<file path="config.mk">
export PLATFORM = asap7
export DESIGN_NAME = iod_clk_delay_train_ctrl_flat
export DESIGN_NICKNAME = d
export VERILOG_FILES = /design/src/rtl/iod_clk_delay_train_ctrl_if.sv /design/src/rtl/iod_clk_delay_train_ctrl.sv /design/src/flat_wrapper.sv
export SDC_FILE = /design/constraint.sdc
export NUM_CORES = 1
export LEC_CHECK = 0
export BUFFER_PORTS_ARGS = -buffer_cell BUFx2_ASAP7_75t_R
export CORE_UTILIZATION = 50
export CORNER = BC
export CTS_BUF_LIST = BUFx4_ASAP7_75t_R BUFx8_ASAP7_75t_R BUFx16f_ASAP7_75t_R
export DETAILED_ROUTE_END_ITERATION = 10
export GPL_TIMING_DRIVEN = 0
export PLACE_DENSITY_LB_ADDON = 0.1
export SYNTH_ARGS = -nofsm -noshare
export SYNTH_HDL_FRONTEND = slang
export SYNTH_SLANG_ARGS = --single-unit
</file>
<file path="constraint.sdc">
# times in ps, capacitances in fF
create_clock -name clk_i -period 580 [get_ports clk_i]
set_clock_uncertainty 5 [all_clocks]
set_input_delay 0 -clock clk_i [delete_from_list [all_inputs] [get_ports clk_i]]
set_output_delay 0 -clock clk_i [all_outputs]
set_load 0.5 [all_outputs]
</file>
<file path="src/rtl/iod_clk_delay_train_ctrl_if.sv">
// Delay-line training port bundle: training control, eye/range status in,
// delay-line step commands and training results out.
interface iod_clk_delay_train_ctrl_if #(
    parameter int TAP_W = 8
);
    logic             start;
    logic             eye_ok;
    logic             delay_line_out_of_range;
    logic             delay_line_dir;
    logic             delay_line_move;
    logic             delay_line_load;
    logic             busy;
    logic             done;
    logic             fail;
    logic [TAP_W-1:0] tap_val;
    logic [TAP_W-1:0] eye_start;
    logic [TAP_W-1:0] eye_width;

    // master requests training and reports eye/range status; slave is the trainer
    modport master (
        output start, eye_ok, delay_line_out_of_range,
        input  delay_line_dir, delay_line_move, delay_line_load,
        input  busy, done, fail, tap_val, eye_start, eye_width
    );

    modport slave (
        input  start, eye_ok, delay_line_out_of_range,
        output delay_line_dir, delay_line_move, delay_line_load,
        output busy, done, fail, tap_val, eye_start, eye_width
    );
endinterface

</file>
<file path="src/rtl/iod_clk_delay_train_ctrl.sv">
// RX IO clock delay trainer: sweeps every tap, scores it with EYE_OK and parks
// the delay line at the centre of the widest fully-passing window.
module iod_clk_delay_train_ctrl #(
    parameter int NUM_TAPS      = 128,
    parameter int TAP_W         = 8,
    parameter int SETTLE_CYCLES = 16,
    parameter int SAMPLE_CYCLES = 32,
    parameter int MIN_EYE       = 4
) (
    input  logic                      clk_i,
    input  logic                      rst_i,
    iod_clk_delay_train_ctrl_if.slave bus,
    output logic [3:0]                dbg_state_o
);
    typedef enum logic [3:0] {
        S_IDLE, S_LOAD, S_SETTLE, S_SAMPLE, S_EVAL,
        S_STEP_UP, S_DECIDE, S_STEP_DN, S_DONE, S_FAIL
    } state_e;

    localparam int CNT_MAX = (SETTLE_CYCLES > SAMPLE_CYCLES) ? SETTLE_CYCLES : SAMPLE_CYCLES;
    localparam int CNT_W   = $clog2(CNT_MAX + 1);
    localparam logic [CNT_W-1:0] SETTLE_LAST = CNT_W'(SETTLE_CYCLES - 1);
    localparam logic [CNT_W-1:0] SAMPLE_LAST = CNT_W'(SAMPLE_CYCLES - 1);
    localparam logic [TAP_W-1:0] LAST_TAP    = TAP_W'(NUM_TAPS - 1);
    localparam logic [TAP_W-1:0] MIN_W       = TAP_W'(MIN_EYE);

    state_e           state_q, state_d;
    logic [CNT_W-1:0] cnt_q, cnt_d;
    logic [1:0]       step_q, step_d;
    logic             pass_q, pass_d;
    logic             oor_q, oor_d;
    logic             done_q, done_d;
    logic             fail_q, fail_d;
    logic [TAP_W-1:0] tap_q, tap_d;
    logic [TAP_W-1:0] run_start_q, run_start_d;
    logic [TAP_W-1:0] run_len_q, run_len_d;
    logic [TAP_W-1:0] best_start_q, best_start_d;
    logic [TAP_W-1:0] best_len_q, best_len_d;
    logic [TAP_W-1:0] target_q, target_d;
    logic [TAP_W-1:0] eye_start_q, eye_start_d;
    logic [TAP_W-1:0] eye_width_q, eye_width_d;

    logic [TAP_W-1:0] ext_start, ext_len, target_c;
    logic             oor_now;

    always_ff @(posedge clk_i or posedge rst_i) begin
        if (rst_i) begin
            state_q      <= S_IDLE;
            cnt_q        <= '0;
            step_q       <= '0;
            pass_q       <= 1'b0;
            oor_q        <= 1'b0;
            done_q       <= 1'b0;
            fail_q       <= 1'b0;
            tap_q        <= '0;
            run_start_q  <= '0;
            run_len_q    <= '0;
            best_start_q <= '0;
            best_len_q   <= '0;
            target_q     <= '0;
            eye_start_q  <= '0;
            eye_width_q  <= '0;
        end else begin
            state_q      <= state_d;
            cnt_q        <= cnt_d;
            step_q       <= step_d;
            pass_q       <= pass_d;
            oor_q        <= oor_d;
            done_q       <= done_d;
            fail_q       <= fail_d;
            tap_q        <= tap_d;
            run_start_q  <= run_start_d;
            run_len_q    <= run_len_d;
            best_start_q <= best_start_d;
            best_len_q   <= best_len_d;
            target_q     <= target_d;
            eye_start_q  <= eye_start_d;
            eye_width_q  <= eye_width_d;
        end
    end

    always_comb begin
        state_d      = state_q;
        cnt_d        = cnt_q;
        step_d       = step_q;
        pass_d       = pass_q;
        oor_d        = oor_q;
        done_d       = done_q;
        fail_d       = fail_q;
        tap_d        = tap_q;
        run_start_d  = run_start_q;
        run_len_d    = run_len_q;
        best_start_d = best_start_q;
        best_len_d   = best_len_q;
        target_d     = target_q;
        eye_start_d  = eye_start_q;
        eye_width_d  = eye_width_q;
        bus.delay_line_dir  = 1'b0;
        bus.delay_line_move = 1'b0;
        bus.delay_line_load = 1'b0;

        // Current run as it would stand if this tap's verdict were folded in.
        ext_start = run_start_q;
        ext_len   = run_len_q;
        if (pass_q) begin
            ext_len = (run_len_q == '1) ? run_len_q : run_len_q + TAP_W'(1);
            if (run_len_q == '0) ext_start = tap_q;
        end
        target_c = best_start_q + (best_len_q >> 1);
        // Range errors seen anywhere in the sweep are latched until the tap is judged.
        oor_now  = oor_q | bus.delay_line_out_of_range;

        unique case (state_q)
            S_IDLE: begin
                if (bus.start) begin
                    done_d  = 1'b0;
                    fail_d  = 1'b0;
                    state_d = S_LOAD;
                end
            end
            S_LOAD: begin
                bus.delay_line_load = 1'b1;
                tap_d        = '0;
                cnt_d        = '0;
                run_start_d  = '0;
                run_len_d    = '0;
                best_start_d = '0;
                best_len_d   = '0;
                oor_d        = bus.delay_line_out_of_range;
                state_d      = S_SETTLE;
            end
            S_SETTLE: begin
                oor_d = oor_now;
                if (cnt_q == SETTLE_LAST) begin
                    cnt_d   = '0;
                    pass_d  = 1'b1;
                    state_d = S_SAMPLE;
                end else begin
                    cnt_d = cnt_q + CNT_W'(1);
                end
            end
            S_SAMPLE: begin
                oor_d  = oor_now;
                pass_d = pass_q & bus.eye_ok;
                if (cnt_q == SAMPLE_LAST) begin
                    cnt_d   = '0;
                    state_d = S_EVAL;
                end else begin
                    cnt_d = cnt_q + CNT_W'(1);
                end
            end
            S_EVAL: begin
                oor_d  = oor_now;
                step_d = '0;
                if (!pass_q || tap_q == LAST_TAP || oor_now) begin
                    // Strictly-longer replacement keeps the lowest start on ties.
                    if (ext_len > best_len_q) begin
                        best_len_d   = ext_len;
                        best_start_d = ext_start;
                    end
                    run_len_d = '0;
                end else begin
                    run_len_d   = ext_len;
                    run_start_d = ext_start;
                end
                state_d = (tap_q == LAST_TAP || oor_now) ? S_DECIDE : S_STEP_UP;
            end
            S_STEP_UP: begin
                oor_d               = oor_now;
                bus.delay_line_dir  = 1'b1;
                bus.delay_line_move = (step_q == 2'd1);
                if (step_q == 2'd1 && tap_q != LAST_TAP) tap_d = tap_q + TAP_W'(1);
                if (step_q == 2'd2) begin
                    step_d  = '0;
                    cnt_d   = '0;
                    state_d = S_SETTLE;
                end else begin
                    step_d = step_q + 2'd1;
                end
            end
            S_DECIDE: begin
                eye_start_d = best_start_q;
                eye_width_d = best_len_q;
                target_d    = target_c;
                step_d      = '0;
                if (best_len_q < MIN_W) begin
                    fail_d  = 1'b1;
                    state_d = S_FAIL;
                end else if (tap_q == target_c) begin
                    done_d  = 1'b1;
                    state_d = S_DONE;
                end else begin
                    state_d = S_STEP_DN;
                end
            end
            S_STEP_DN: begin
                bus.delay_line_move = (step_q == 2'd1);
                if (bus.delay_line_out_of_range) begin
                    fail_d  = 1'b1;
                    state_d = S_FAIL;
                end else begin
                    if (step_q == 2'd1 && tap_q != '0) tap_d = tap_q - TAP_W'(1);
                    if (step_q == 2'd2) begin
                        step_d = '0;
                        if (tap_q == target_q) begin
                            done_d  = 1'b1;
                            state_d = S_DONE;
                        end
                    end else begin
                        step_d = step_q + 2'd1;
                    end
                end
            end
            S_DONE:  state_d = S_IDLE;
            S_FAIL:  state_d = S_IDLE;
            default: state_d = S_IDLE;
        endcase
    end

    assign bus.busy      = !(state_q == S_IDLE || state_q == S_DONE || state_q == S_FAIL);
    assign bus.done      = done_q;
    assign bus.fail      = fail_q;
    assign bus.tap_val   = tap_q;
    assign bus.eye_start = eye_start_q;
    assign bus.eye_width = eye_width_q;
    assign dbg_state_o   = state_q;
endmodule

</file>
<file path="src/flat_wrapper.sv">
// flat-port wrapper written by rule: the top's interface ports become plain ports
module iod_clk_delay_train_ctrl_flat 
#(
    parameter int NUM_TAPS      = 128,
    parameter int TAP_W         = 8,
    parameter int SETTLE_CYCLES = 16,
    parameter int SAMPLE_CYCLES = 32,
    parameter int MIN_EYE       = 4
)
  (clk_i, rst_i, dbg_state_o, bus_start, bus_eye_ok, bus_delay_line_out_of_range, bus_delay_line_dir, bus_delay_line_move, bus_delay_line_load, bus_busy, bus_done, bus_fail, bus_tap_val, bus_eye_start, bus_eye_width);
  iod_clk_delay_train_ctrl_if #(.TAP_W(TAP_W)) bus_i ();
  input  logic clk_i;
  input  logic rst_i;
  output logic [3:0] dbg_state_o;
  input wire logic [$bits(bus_i.start)-1:0] bus_start;
  input wire logic [$bits(bus_i.eye_ok)-1:0] bus_eye_ok;
  input wire logic [$bits(bus_i.delay_line_out_of_range)-1:0] bus_delay_line_out_of_range;
  output wire logic [$bits(bus_i.delay_line_dir)-1:0] bus_delay_line_dir;
  output wire logic [$bits(bus_i.delay_line_move)-1:0] bus_delay_line_move;
  output wire logic [$bits(bus_i.delay_line_load)-1:0] bus_delay_line_load;
  output wire logic [$bits(bus_i.busy)-1:0] bus_busy;
  output wire logic [$bits(bus_i.done)-1:0] bus_done;
  output wire logic [$bits(bus_i.fail)-1:0] bus_fail;
  output wire logic [$bits(bus_i.tap_val)-1:0] bus_tap_val;
  output wire logic [$bits(bus_i.eye_start)-1:0] bus_eye_start;
  output wire logic [$bits(bus_i.eye_width)-1:0] bus_eye_width;
  assign bus_i.start = bus_start;
  assign bus_i.eye_ok = bus_eye_ok;
  assign bus_i.delay_line_out_of_range = bus_delay_line_out_of_range;
  assign bus_delay_line_dir = bus_i.delay_line_dir;
  assign bus_delay_line_move = bus_i.delay_line_move;
  assign bus_delay_line_load = bus_i.delay_line_load;
  assign bus_busy = bus_i.busy;
  assign bus_done = bus_i.done;
  assign bus_fail = bus_i.fail;
  assign bus_tap_val = bus_i.tap_val;
  assign bus_eye_start = bus_i.eye_start;
  assign bus_eye_width = bus_i.eye_width;
  iod_clk_delay_train_ctrl #(.NUM_TAPS(NUM_TAPS), .TAP_W(TAP_W), .SETTLE_CYCLES(SETTLE_CYCLES), .SAMPLE_CYCLES(SAMPLE_CYCLES), .MIN_EYE(MIN_EYE)) u_core (.clk_i(clk_i), .rst_i(rst_i), .bus(bus_i), .dbg_state_o(dbg_state_o));
endmodule
</file>
==> results of run 1 <==
[layout make-up]
cell class                 instances  share of cell area
timing repair buffer              54             0.04621
tie                               80             0.03864
tap                               92             0.02962
clock buffer                      11             0.01401
sequential                        80              0.3349
multi-input combinational        375              0.4542
clock inverter                     5            0.004025
inverter                          85             0.04234
buffer                            39             0.03607
[cells in the final DEF (no fill, tap or decap), drive strengths merged]
cell type,count
BUF,104
INV,90
DFFASRHQN,80
TIEHI,80
OA21,50
NAND2,48
AO21,33
XNOR2,32
AO32,30
AND3,21
OR3,20
AND2,19
NOR2,14
OAI21,13
OR2,13
OR4,12
OAI22,11
AND4,10
OA211,7
MAJ,5
XOR2,5
OR5,5
AOI21,4
AND5,4
AO22,3
AOI22,2
NAND3,2
AO221,2
OA22,2
NOR3,2
FA,2
OA222,1
AO211,1
OA31,1
AOI211,1
[report_power, final]
| group | internal (mW) | total [mW] | switching (mW) |
|---|---|---|---|
| logic | 0.268 | 0.553 | 0.285 |
| clock network | 0.0566 | 0.132 | 0.0758 |
| registers | 0.237 | 0.268 | 0.0311 |
[sequential cells by signal, indices dropped and copies added, names as in the netlist]
signal                count
u_core.pass_q             1
u_core.oor_q              1
u_core.target_q           8
u_core.cnt_q              6
u_core.bus.eye_width      8
u_core.bus.done           1
u_core.best_start_q       8
u_core.run_start_q        8
u_core.dbg_state_o        4
u_core.step_q             2
u_core.bus.eye_start      8
u_core.bus.tap_val        8
u_core.run_len_q          8
u_core.best_len_q         8
u_core.bus.fail           1
[critical path: stages, from the launching register on]
cell                     delay [ps]
DFFASRHQNx1_ASAP7_75t_R          59
OR5x1_ASAP7_75t_R                36
BUFx3_ASAP7_75t_R                19
OR4x1_ASAP7_75t_R                27
OA21x2_ASAP7_75t_R               19
XNOR2x1_ASAP7_75t_R              11
AND5x2_ASAP7_75t_R               29
AO32x1_ASAP7_75t_R               24
AND4x2_ASAP7_75t_R               36
BUFx6f_ASAP7_75t_R               18
AO32x2_ASAP7_75t_R               23
[logic make-up (layout without fill, tap and decap cells)]
family / Yosys count / after routing
DFF: 80 / 80
other: 1 / 80
xor gates and xnor gates: 37 / 37
AOI/OAI and AO/OA: 161 / 161
buffers and inverters: 124 / 194
adders and majority gates: 7 / 7
and+or+nand+nor: 170 / 170
[worst min path at each step]
stage | from | endpoint | cells past startpoint
after floorplan | bus_delay_line_out_of_range | u_core.step_q[1] | 2
after global placement | bus_delay_line_out_of_range | u_core.step_q[1] | 3
after detailed placement | bus_eye_ok | u_core.pass_q | 3
after CTS | bus_delay_line_out_of_range | u_core.step_q[0] | 6
after global routing | bus_delay_line_out_of_range | u_core.step_q[0] | 6
final | bus_delay_line_out_of_range | u_core.step_q[0] | 6
[metrics by stage]
step / instances / worst slack, ps
after detailed placement: 790 / 263.3
after floorplan: 659 / 279.4
after global placement: 789 / 263.9
after global routing: 821 / 248.4
after CTS: 821 / 259.1
final: 821 / 255.6
[timing repair]
| item | CTS | global route |
|---|---|---|
| endpoints found under the hold margin | 46 | 0 |
| setup buffers | 0 | 0 |
| hold buffers | 15 | 0 |
[per-layer routing]
metal | vias up | share of wire | track usage
M7 | - | 0 | 0
M6 | 0 | 0 | 0
M5 | 0 | 0.025 | 0.02760
M4 | 47 | 0.080 | 0.01728
M3 | 375 | 0.53 | 0.2130
M2 | 3337 | 0.37 | 0.2165
M1 | 2197 | - | -
==> results_tabular.tex, run 1 <==
\begin{tabular}{lr}
\hline
Metric & Value \\
\hline
\multicolumn{2}{l}{\textbf{Status}} \\
Status & complete, no violations \\
\multicolumn{2}{l}{\textbf{Worst setup path}} \\
Startpoint of the most critical register-to-register path & u\_core.pass\_q \\
Kind of start point of the critical path & register \\
Crit end category & register \\
Critical path data arrival time & roughly 350 ps \\
Worst Setup EP & u\_core.best\_len\_q[6] \\
Max Fanout on Critical Path & 10 \\
Worst reg2reg setup slack & 256 ps \\
Worst endpoint required time & $\sim$610 ps \\
End of the worst register-to-register path & u\_core.best\_len\_q[6] \\
Logic depth of the worst register-to-register path & 10 \\
Type of the setup path with the least slack & register to register \\
Launching instance or port of the critical path & u\_core.pass\_q \\
\multicolumn{2}{l}{\textbf{Die}} \\
Starting density of the core & 0.5072 \\
Core footprint & 154.9 µm² \\
I/O pins & 39 \\
Height of the chip & about 15 µm \\
Die outline area & approximately 210 µm² \\
Die Wd & about 15 µm \\
Core Rows & 46 \\
\multicolumn{2}{l}{\textbf{Timing}} \\
Final clock period utilization by the worst path & 0.5593 \\
Upper clock frequency limit & just over 3000 MHz \\
Hold Worst Slack & approximately 4.1 ps \\
Final Hold Fails & 0 \\
Final critical delay including setup and external delays & between 300 and 400 ps \\
Worst-case headroom to the max-slew limit & 0.7201 \\
Number of setup violations in the final report & 0 \\
Slew @ Worst Pin & $\sim$90 ps \\
Setup repair after global routing missed its margin & false \\
Max Slew Vio Count & 0 \\
Setup TNS & 0 ps \\
\multicolumn{2}{l}{\textbf{Drt}} \\
Count of nets left with antenna violations after detail routing & 0 \\
Total detailed-routing wirelength & roughly 1.7 mm \\
Drt initial violations & $\sim$170 \\
Detail-routed net length per standard cell & just over 2 µm \\
Via count & roughly 6.0k \\
WL M2 & between 600 and 700 µm \\
Number of remaining DRC errors & 0 \\
M4 routed WL & roughly 130 µm \\
M3 layer wire length in the routed design & about 900 µm \\
Ratio of routed vias to standard cells & slightly above 7 \\
Number of iterations in the first detailed-routing pass & 4 \\
\multicolumn{2}{l}{\textbf{Clock network}} \\
Post-cts gate resize count & 0 \\
Clock Latency Late Sink & 48 ps \\
Clock input transition at the sequential cells of the worst setup and hold paths & 19 ps \\
Number of clock buffers inserted by TritonCTS & 9 \\
Sink Count & 80 \\
Maximum buffer depth of the clock tree & 2 \\
Root Buffer Master & BUFx4\_ASAP7\_75t\_R \\
Clock tree from TritonCTS & done \\
H-tree depth reported by CTS & 3 \\
\multicolumn{2}{l}{\textbf{Logic synthesis}} \\
Predominant post-synthesis flop cell & DFFASRHQNx1\_ASAP7\_75t\_R \\
Simple-Gate Fraction of Synth Area & 0.2037 \\
Sequential element share of the synthesized area & 0.3859 \\
Number of distinct library cell variants in the gate-level netlist after synthesis & 46 \\
Cell type with the largest total area after synthesis & DFFASRHQNx1\_ASAP7\_75t\_R \\
Post-synth design cell area & approximately 80 µm² \\
Complex-gate fraction of the synthesized area & 0.2304 \\
Share of synthesized flip-flops with an asynchronous set or reset & 1.000 \\
Top cell type's share of synthesized area & 0.3859 \\
Per-instance average area after synthesis & 0.1355 µm² \\
Count of state elements after synthesis & 80 \\
Number of instances in the synthesized netlist & 580 \\
Xor/xnor cell area share of the yosys netlist & 0.07570 \\
Fraction of the mapped netlist area in adder cells & 0.01354 \\
Main combinational cell family by area after synthesis & compound AO/OA/AOI/OAI gates \\
Commonest cells in the netlist & INVx1\_ASAP7\_75t\_R (82), DFFASRHQNx1\_ASAP7\_75t\_R (80), OA21x2\_ASAP7\_75t\_R (50) \\
Most frequently used cell type in the post-synthesis netlist & INVx1\_ASAP7\_75t\_R \\
Warning count from the yosys run & 1 \\
Top cells by area in the synthesized netlist & DFFASRHQNx1\_ASAP7\_75t\_R (39\%), OA21x2\_ASAP7\_75t\_R (6.5\%), XNOR2x2\_ASAP7\_75t\_R (6.3\%) \\
\multicolumn{2}{l}{\textbf{Cells and area}} \\
Area taken by flip-flops and latches & 30.33 µm² \\
Final-layout fill cell count & $\sim$850 \\
Post-route cell area & 90.56 µm² \\
\# diodes & 0 \\
Post-layout net count & 731 \\
Ratio of cells with drive above 1 in the final layout & 0.3580 \\
Total area of multi-input combinational cells & 41.13 µm² \\
Relative area change from synthesis to final layout & 15.23\% \\
Share of the core filled with cells & 0.5845 \\
\multicolumn{2}{l}{\textbf{Global routing}} \\
Largest net degree at the start of global routing & 44 \\
GR Util All Layers & 0.09805 \\
Number of global-route vias before repair & about 5.4k \\
Global-route wire length before repair & 2.648 mm \\
Residual overflow from global routing & 0 \\
\multicolumn{2}{l}{\textbf{Pwr}} \\
Power density over the cells & 10,530 nW/µm² \\
Worst IR Drop VDD & between 0.002 and 0.003 V \\
Leakage power & a little over 50 nW \\
Total power of the final layout & about 0.95 mW \\
\multicolumn{2}{l}{\textbf{Place}} \\
Instance area after placement & 87.83 µm² \\
Final estimated routing congestion in global placement & roughly 0.54 \\
Placed wire-length estimate after detailed placement & 1.239 mm \\
Number of I/O port buffers & 38 \\
\multicolumn{2}{l}{\textbf{Run}} \\
Max Cap Viol & 0 \\
\multicolumn{2}{l}{\textbf{Min path}} \\
Type of the most critical hold path & primary input to register \\
\hline
\end{tabular}
Note: power is estimated with default switching activity, not from simulation.
==> run 2, diff against run 1 <==
Clock period 580 ps to 260 ps, I/O delays scaled along.
==> run 2 against run 1 <==
- the run now ends with setup timing unresolved
- setup slack lost 300 ps
- final cell count grew 4.1%
- hold slack gained 1.3 ps
- design area grew 4.6%
- non-clock buffer count grew 34
- global-route usage grew 0.30 points
==> results_tabular.tex, run 2 (synthesis results as in run 1) <==
\begin{tabular}{lr}
\hline
Metric & Value \\
\hline
\multicolumn{2}{l}{\textbf{Timing}} \\
Number of setup violations in the final report & 21 (+21) \\
Upper clock frequency limit & 3276 MHz (+6.3\%) \\
Final critical delay including setup and external delays & 305.3 ps (-19.12 ps) \\
Slew @ Worst Pin & 76.62 ps (-12.95 ps) \\
Worst-case headroom to the max-slew limit & 0.7606 (+0.04045) \\
Final worst setup slack & -45.26 ps (-300.9 ps) \\
Final Hold Fails & 0 (unchanged) \\
Max Slew Vio Count & 0 (unchanged) \\
Hold Worst Slack & 5.358 ps (+1.257 ps) \\
Final clock period utilization by the worst path & 1.174 (+0.6148) \\
Setup repair after global routing missed its margin & true \\
\multicolumn{2}{l}{\textbf{Global routing}} \\
GR Util All Layers & 0.1011 (+0.003016) \\
Largest net degree at the start of global routing & 34 (-23\%) \\
Number of global-route vias before repair & 5,485 (+2.4\%) \\
Residual overflow from global routing & 0 (unchanged) \\
Global-route wire length before repair & 2.720 mm (+2.7\%) \\
\multicolumn{2}{l}{\textbf{Pwr}} \\
Switching power as a share of total power & 0.4022 (-0.008610) \\
Power density over the cells & 23,530 nW/µm² (+120\%) \\
Cell-internal power & 1.333 mW (+140\%) \\
Leakage power & 56.50 nW (+12\%) \\
Logic gate share of total power & 0.598 (+0.018) \\
Total power of the final layout & 2.229 mW (+130\%) \\
Net switching power of the design & 0.8966 mW (+130\%) \\
Sequential cell fraction of total power & 0.269 (-0.012) \\
Worst IR Drop VDD & 0.006254 V (+110\%) \\
Clock share of power & 0.134 (-0.005) \\
\multicolumn{2}{l}{\textbf{Place}} \\
Placed wire-length estimate after detailed placement & 1.258 mm (+1.6\%) \\
Number of I/O port buffers & 38 (unchanged) \\
Instance area after placement & 88.34 µm² (+0.58\%) \\
Final estimated routing congestion in global placement & 0.5397 (+0.60\%) \\
Post-placement setup slack & -55.51 ps (-318.8 ps) \\
\multicolumn{2}{l}{\textbf{Drt}} \\
Number of remaining DRC errors & 0 (unchanged) \\
M3 layer wire length in the routed design & 885 µm (+0.91\%) \\
Detail-routed net length per standard cell & 1.996 µm (-1.8\%) \\
WL M2 & 638 µm (+3.6\%) \\
Total detailed-routing wirelength & 1.707 mm (+2.2\%) \\
Uppermost routed layer & M5 \\
Count of nets left with antenna violations after detail routing & 0 (unchanged) \\
Via count & 6,020 (+1.1\%) \\
Number of iterations in the first detailed-routing pass & 6 (+2) \\
M4 routed WL & 138 µm (+3.0\%) \\
Drt initial violations & 143 (-14\%) \\
Ratio of routed vias to standard cells & 7.041 (-2.9\%) \\
\multicolumn{2}{l}{\textbf{Worst setup path}} \\
Worst endpoint required time & 290 ps (-319 ps) \\
Startpoint of the most critical register-to-register path & u\_core.run\_len\_q[7] \\
Logic depth of the worst register-to-register path & 10 (unchanged) \\
Kind of start point of the critical path & register \\
Crit end category & register \\
Critical path data arrival time & 336 ps (-18 ps) \\
Worst reg2reg setup slack & -45 ps (-301 ps) \\
End of the worst register-to-register path & u\_core.best\_len\_q[4] \\
Type of the setup path with the least slack & register to register \\
Max Fanout on Critical Path & 10 (unchanged) \\
Launching instance or port of the critical path & u\_core.run\_len\_q[7] \\
\multicolumn{2}{l}{\textbf{Min path}} \\
Hold path startpoint & bus\_delay\_line\_out\_of\_range \\
Hold Path End & u\_core.step\_q[0] \\
Hold Crit Depth & 6 (unchanged) \\
Type of the most critical hold path & primary input to register \\
\multicolumn{2}{l}{\textbf{Clock network}} \\
Clock Latency Late Sink & 49 ps (about the same) \\
Clock input transition at the sequential cells of the worst setup and hold paths & 20 ps (about the same) \\
Clock tree from TritonCTS & done \\
H-tree depth reported by CTS & 3 (unchanged) \\
Sink Count & 80 (unchanged) \\
Root Buffer Master & BUFx4\_ASAP7\_75t\_R \\
Maximum buffer depth of the clock tree & 2 (unchanged) \\
Number of clock buffers inserted by TritonCTS & 9 (unchanged) \\
\multicolumn{2}{l}{\textbf{Die}} \\
Starting density of the core & 0.5072 (unchanged) \\
I/O pins & 39 (unchanged) \\
Core footprint & 154.9 µm² (unchanged) \\
Die Wd & 14.54 µm (unchanged) \\
Die outline area & 211.3 µm² (unchanged) \\
Height of the chip & 14.54 µm (unchanged) \\
Core Rows & 46 (unchanged) \\
\multicolumn{2}{l}{\textbf{Cells and area}} \\
Relative area change from synthesis to final layout & 20.54\% \\
Ratio of cells with drive above 1 in the final layout & 0.3997 (+0.04171) \\
Post-layout net count & 765 (+4.7\%) \\
Post-route cell area & 94.73 µm² (+4.6\%) \\
Final-layout fill cell count & 859 (+1.4\%) \\
\# diodes & 0 (unchanged) \\
Commonest non-fill, non-tap cells in the layout & DFFASRHQNx1\_ASAP7\_75t\_R (80), TIEHIx1\_ASAP7\_75t\_R (80), INVx1\_ASAP7\_75t\_R (79) \\
\multicolumn{2}{l}{\textbf{Status}} \\
Violations in the final reports & setup timing \\
Status & complete, but fails checks \\
\multicolumn{2}{l}{\textbf{Run}} \\
Max Cap Viol & 0 (unchanged) \\
\hline
\end{tabular}
## run 2: metal layers
layer  GRT usage  vias to the layer above
M1             -                     2265
M2        0.2302                     3370
M3        0.2144                      338
M4       0.01615                       47
M5       0.02917                        0
M6             0                        0
M7             0                        -
## run 2: cell type report
| cell class | instances | area (µm²) | share of cell area |
|---|---|---|---|
| multi-input combinational | 375 | 41.67 | 0.4399 |
| timing repair buffer | 91 | 7.829 | 0.08265 |
| clock buffer | 11 | 1.268 | 0.01339 |
| tap | 92 | 2.683 | 0.02832 |
| buffer | 36 | 3.178 | 0.03355 |
| tie | 80 | 3.499 | 0.03694 |
| clock inverter | 5 | 0.3645 | 0.003848 |
| inverter | 85 | 3.907 | 0.04125 |
| sequential | 80 | 30.33 | 0.3201 |
## run 2: what timing repair did
item | in CTS | in global routing
pin swaps | 10 | 14
resized for setup | 13 | 9
setup buffers | 28 | 7
gates cloned | 0 | 1
endpoints found under the hold margin | 47 | 0
hold buffers | 15 | 0
setup endpoints to repair | 38 | 36
## run 2: metrics by stage
step | utilization | instances | setup TNS, ps
2_1_floorplan | - | 659 | -687.1
3_3_place_gp | 0.5660 | 789 | -1198
3_5_place_dp | 0.5702 | 791 | -1278
4_1_cts | 0.6066 | 850 | -909.9
5_1_grt | 0.6114 | 855 | -984.1
6_report | 0.6114 | 855 | -891.1
## run 2: worst max-delay path by stage
stage / to / cells past startpoint
CTS: u_core.best_len_q[7] / 11
finish: u_core.best_len_q[4] / 10
floorplan: u_core.dbg_state_o[3] / 11
global placement: u_core.dbg_state_o[3] / 10
detailed placement: u_core.dbg_state_o[3] / 10
global route: u_core.best_len_q[4] / 11
## run 2: worst max-delay path, cell delays in order, from the launching register on
cell and delay (ps):
DFFASRHQNx1_ASAP7_75t_R 42, BUFx3_ASAP7_75t_R 24, OR4x2_ASAP7_75t_R 40, OR5x1_ASAP7_75t_R 36
NAND2x1_ASAP7_75t_R 17, OR3x1_ASAP7_75t_R 15, AO22x1_ASAP7_75t_R 16, AO32x1_ASAP7_75t_R 23
AND4x2_ASAP7_75t_R 33, BUFx3_ASAP7_75t_R 18, AO32x2_ASAP7_75t_R 20
## run 2: power groups by stage
stage / Sequential [mW] / Clock, mW / Combinational [mW]
2_1_floorplan: 0.602 / 0 / 1.01
3_3_place_gp: 0.610 / 0 / 1.21
3_5_place_dp: 0.610 / 0 / 1.22
4_1_cts: 0.599 / 0.302 / 1.31
5_1_grt: 0.605 / 0.316 / 1.39
6_report: 0.599 / 0.298 / 1.33
==> run 3, diff against run 2 <==
Settings changed: CORE_UTILIZATION 50 to 46.
==> run 3 against run 2 <==
- the run still ends with setup timing unresolved
- critical path depth up 1
- register-to-register slack better by 3 ps
- first-iteration DRC count down 18%
- sequential power about the same
- hold slack worse by 0.48 ps
- fmax up 0.91%
- largest cell class unchanged
==> results_tabular.tex, run 3 (synthesis results as in run 1) <==
\begin{tabular}{lr}
\hline
Metric & Value \\
\hline
\multicolumn{2}{l}{\textbf{Status}} \\
Status & complete, but fails checks \\
Violations in the final reports & setup timing \\
\multicolumn{2}{l}{\textbf{Clock network}} \\
Clock input transition at the sequential cells of the worst setup and hold paths & 18 ps (-2 ps) \\
Sink Count & 80 (unchanged) \\
Root Buffer Master & BUFx4\_ASAP7\_75t\_R \\
Clock tree from TritonCTS & done \\
Maximum buffer depth of the clock tree & 2 (unchanged) \\
H-tree depth reported by CTS & 3 (unchanged) \\
Clock Latency Late Sink & 49 ps (about the same) \\
Number of clock buffers inserted by TritonCTS & 9 (unchanged) \\
\multicolumn{2}{l}{\textbf{Global routing}} \\
M2 Usage GRT & 0.2145 (-0.01571) \\
Global-route wire length before repair & 2.734 mm (+0.51\%) \\
Largest net degree at the start of global routing & 40 (+18\%) \\
Number of global-route vias before repair & 5,435 (-0.91\%) \\
Residual overflow from global routing & 0 (unchanged) \\
M3 demand-to-capacity share in global routing & 0.1987 (-0.01571) \\
Top Usage Layer GRT & M2 \\
M4 Resource Use GR & 0.01757 (+0.001424) \\
GR Util All Layers & 0.09424 (-0.006824) \\
\multicolumn{2}{l}{\textbf{Drt}} \\
Count of nets left with antenna violations after detail routing & 0 (unchanged) \\
Number of iterations in the first detailed-routing pass & 4 (-2) \\
Number of remaining DRC errors & 0 (unchanged) \\
Via count & 5,942 (-1.3\%) \\
Total detailed-routing wirelength & 1.726 mm (+1.1\%) \\
Ratio of routed vias to standard cells & 6.917 (-1.8\%) \\
Detail-routed net length per standard cell & 2.009 µm (+0.64\%) \\
Drt initial violations & 117 (-18\%) \\
\multicolumn{2}{l}{\textbf{Timing}} \\
Final clock period utilization by the worst path & 1.163 (-0.01064) \\
Upper clock frequency limit & 3306 MHz (+0.91\%) \\
Number of setup violations in the final report & 21 (unchanged) \\
Final critical delay including setup and external delays & 302.5 ps (-2.767 ps) \\
Final worst setup slack & -42.49 ps (+2.767 ps) \\
Slew @ Worst Pin & 76.87 ps (+0.2487 ps) \\
Max Slew Vio Count & 0 (unchanged) \\
Setup repair after global routing missed its margin & true \\
Final Hold Fails & 0 (unchanged) \\
Worst-case headroom to the max-slew limit & 0.7598 (-0.0007770) \\
\multicolumn{2}{l}{\textbf{Pwr}} \\
Leakage power & 56.57 nW (+0.12\%) \\
Worst IR Drop VDD & 0.006188 V (-1.0\%) \\
Power density over the cells & 23,650 nW/µm² (+0.48\%) \\
Total power of the final layout & 2.242 mW (+0.59\%) \\
\multicolumn{2}{l}{\textbf{Die}} \\
Core footprint & 168.7 µm² (+8.9\%) \\
Height of the chip & 15.07 µm (+3.7\%) \\
Core Rows & 48 (+4.3\%) \\
Die Wd & 15.07 µm (+3.7\%) \\
Starting density of the core & 0.4659 (-0.04130) \\
I/O pins & 39 (unchanged) \\
Die outline area & 227.1 µm² (+7.5\%) \\
\multicolumn{2}{l}{\textbf{Place}} \\
Placed wire-length estimate after detailed placement & 1.269 mm (+0.87\%) \\
Number of placed instances with taps included & 795 (+0.51\%) \\
Final estimated routing congestion in global placement & 0.5508 (+2.1\%) \\
Number of I/O port buffers & 38 (unchanged) \\
\multicolumn{2}{l}{\textbf{Worst setup path}} \\
Critical path data arrival time & 332 ps (-4 ps) \\
Type of the setup path with the least slack & register to register \\
Max Fanout on Critical Path & 10 (unchanged) \\
Crit end category & register \\
Worst endpoint required time & 289 ps (about the same) \\
Kind of start point of the critical path & register \\
\multicolumn{2}{l}{\textbf{Cells and area}} \\
Share of the core filled with cells & 0.5622 (-0.04918) \\
Number of non-filler instances in the completed layout & 859 (+0.47\%) \\
Commonest non-fill, non-tap cells in the layout & DFFASRHQNx1\_ASAP7\_75t\_R (80), TIEHIx1\_ASAP7\_75t\_R (80), INVx1\_ASAP7\_75t\_R (79) \\
\# diodes & 0 (unchanged) \\
Final-layout fill cell count & 940 (+9.4\%) \\
Post-layout net count & 765 (unchanged) \\
Ratio of cells with drive above 1 in the final layout & 0.3958 (-0.003932) \\
Relative area change from synthesis to final layout & 20.67\% \\
\multicolumn{2}{l}{\textbf{Run}} \\
Max Cap Viol & 0 (unchanged) \\
\multicolumn{2}{l}{\textbf{Min path}} \\
Type of the most critical hold path & primary input to register \\
\hline
\end{tabular}
==> run 3: cell types whose count changed in the layout (fill, tap and decap cells not counted) <==
cell | previous run | this run
INVx3_ASAP7_75t_R | 3 | 0
BUFx4_ASAP7_75t_R | 9 | 11
BUFx4f_ASAP7_75t_R | 0 | 1
BUFx6f_ASAP7_75t_R | 9 | 8
BUFx8_ASAP7_75t_R | 2 | 3
INVx5_ASAP7_75t_R | 1 | 2
INVx6_ASAP7_75t_R | 1 | 0
NAND2x1_ASAP7_75t_R | 46 | 47
NAND2x2_ASAP7_75t_R | 2 | 1
NOR2x1_ASAP7_75t_R | 13 | 14
NOR2x2_ASAP7_75t_R | 1 | 0
OR4x1_ASAP7_75t_R | 10 | 11
OR4x2_ASAP7_75t_R | 2 | 1
==> run 3: worst paths after layout <==
| path | from | to | slack [ps] | cells past startpoint |
|---|---|---|---|---|
| worst min-delay path | bus_delay_line_out_of_range | u_core.step_q[0] | 5 | 6 |
| min in group asynchronous | rst_i | u_core.bus.tap_val[4] | 11 | 7 |
| worst max-delay path | u_core.run_len_q[0] | u_core.best_len_q[0] | -42 | 11 |
| worst max register to register | u_core.run_len_q[0] | u_core.best_len_q[0] | -42 | 11 |
| max in group asynchronous | rst_i | u_core.bus.eye_width[3] | 206 | 7 |
| worst min register to register | u_core.run_start_q[4] | u_core.run_start_q[4] | 36 | 1 |
==> run 3: critical path, cell delays in order, from the launching register on <==
cell and delay, ps:
DFFASRHQNx1_ASAP7_75t_R 44, BUFx6f_ASAP7_75t_R 16, OR5x1_ASAP7_75t_R 32, BUFx3_ASAP7_75t_R 18, OR4x1_ASAP7_75t_R 24, OA21x2_ASAP7_75t_R 19, XNOR2x1_ASAP7_75t_R 12, AND5x2_ASAP7_75t_R 26
AO32x1_ASAP7_75t_R 24, AND4x2_ASAP7_75t_R 30, BUFx6f_ASAP7_75t_R 16, AO32x2_ASAP7_75t_R 21
==> run 3: routing by layer <==
metal  wire (µm)  vias to the layer above
M1             -                     2266
M4           126                       42
M6             0                        0
M7             0                        -
M3           894                      276
M2           663                     3358
M5            41                        0
==> run 3: where the power goes <==
| group | internal, mW | switching, mW | total, mW |
|---|---|---|---|
| sequential | 0.529 | 0.0671 | 0.596 |
| combinational | 0.669 | 0.658 | 1.33 |
| clock | 0.156 | 0.163 | 0.319 |
==> run 3: repair_timing <==
item / 4_1_cts / 5_1_grt
hold buffers: 15 / 0
gates resized for setup: 15 / 1
pin swaps: 12 / 11
endpoints found under the hold margin: 89 / 0
setup buffers: 24 / 11
endpoints found under the setup margin: 37 / 36
==> run 3: area by class of cell <==
class,instances,area (µm²),share of cell area
tie cells,80,3.499,0.03690
well taps,96,2.799,0.02952
inverters,85,3.893,0.04105
plain buffers,37,3.208,0.03383
repair buffers,90,7.771,0.08195
clock buffers,14,1.648,0.01737
clock inverters,2,0.1458,0.001538
flip-flops and latches,80,30.33,0.3198
multi-input cells,375,41.54,0.4380
==> run 3: per-stage QoR <==
stage | hold slack (ps) | setup TNS [ps] | cell area (µm²) | setup slack, ps
floorplan | 8.522 | -687.1 | 82.23 | -36.63
global route | 2.028 | -951.5 | 94.83 | -47.28
finish | 4.877 | -828.2 | 94.83 | -42.49
CTS | 2.854 | -859.3 | 94.14 | -43.34
detailed placement | 11.06 | -1253 | 88.46 | -56.37
global placement | 24.82 | -1211 | 87.80 | -52.16
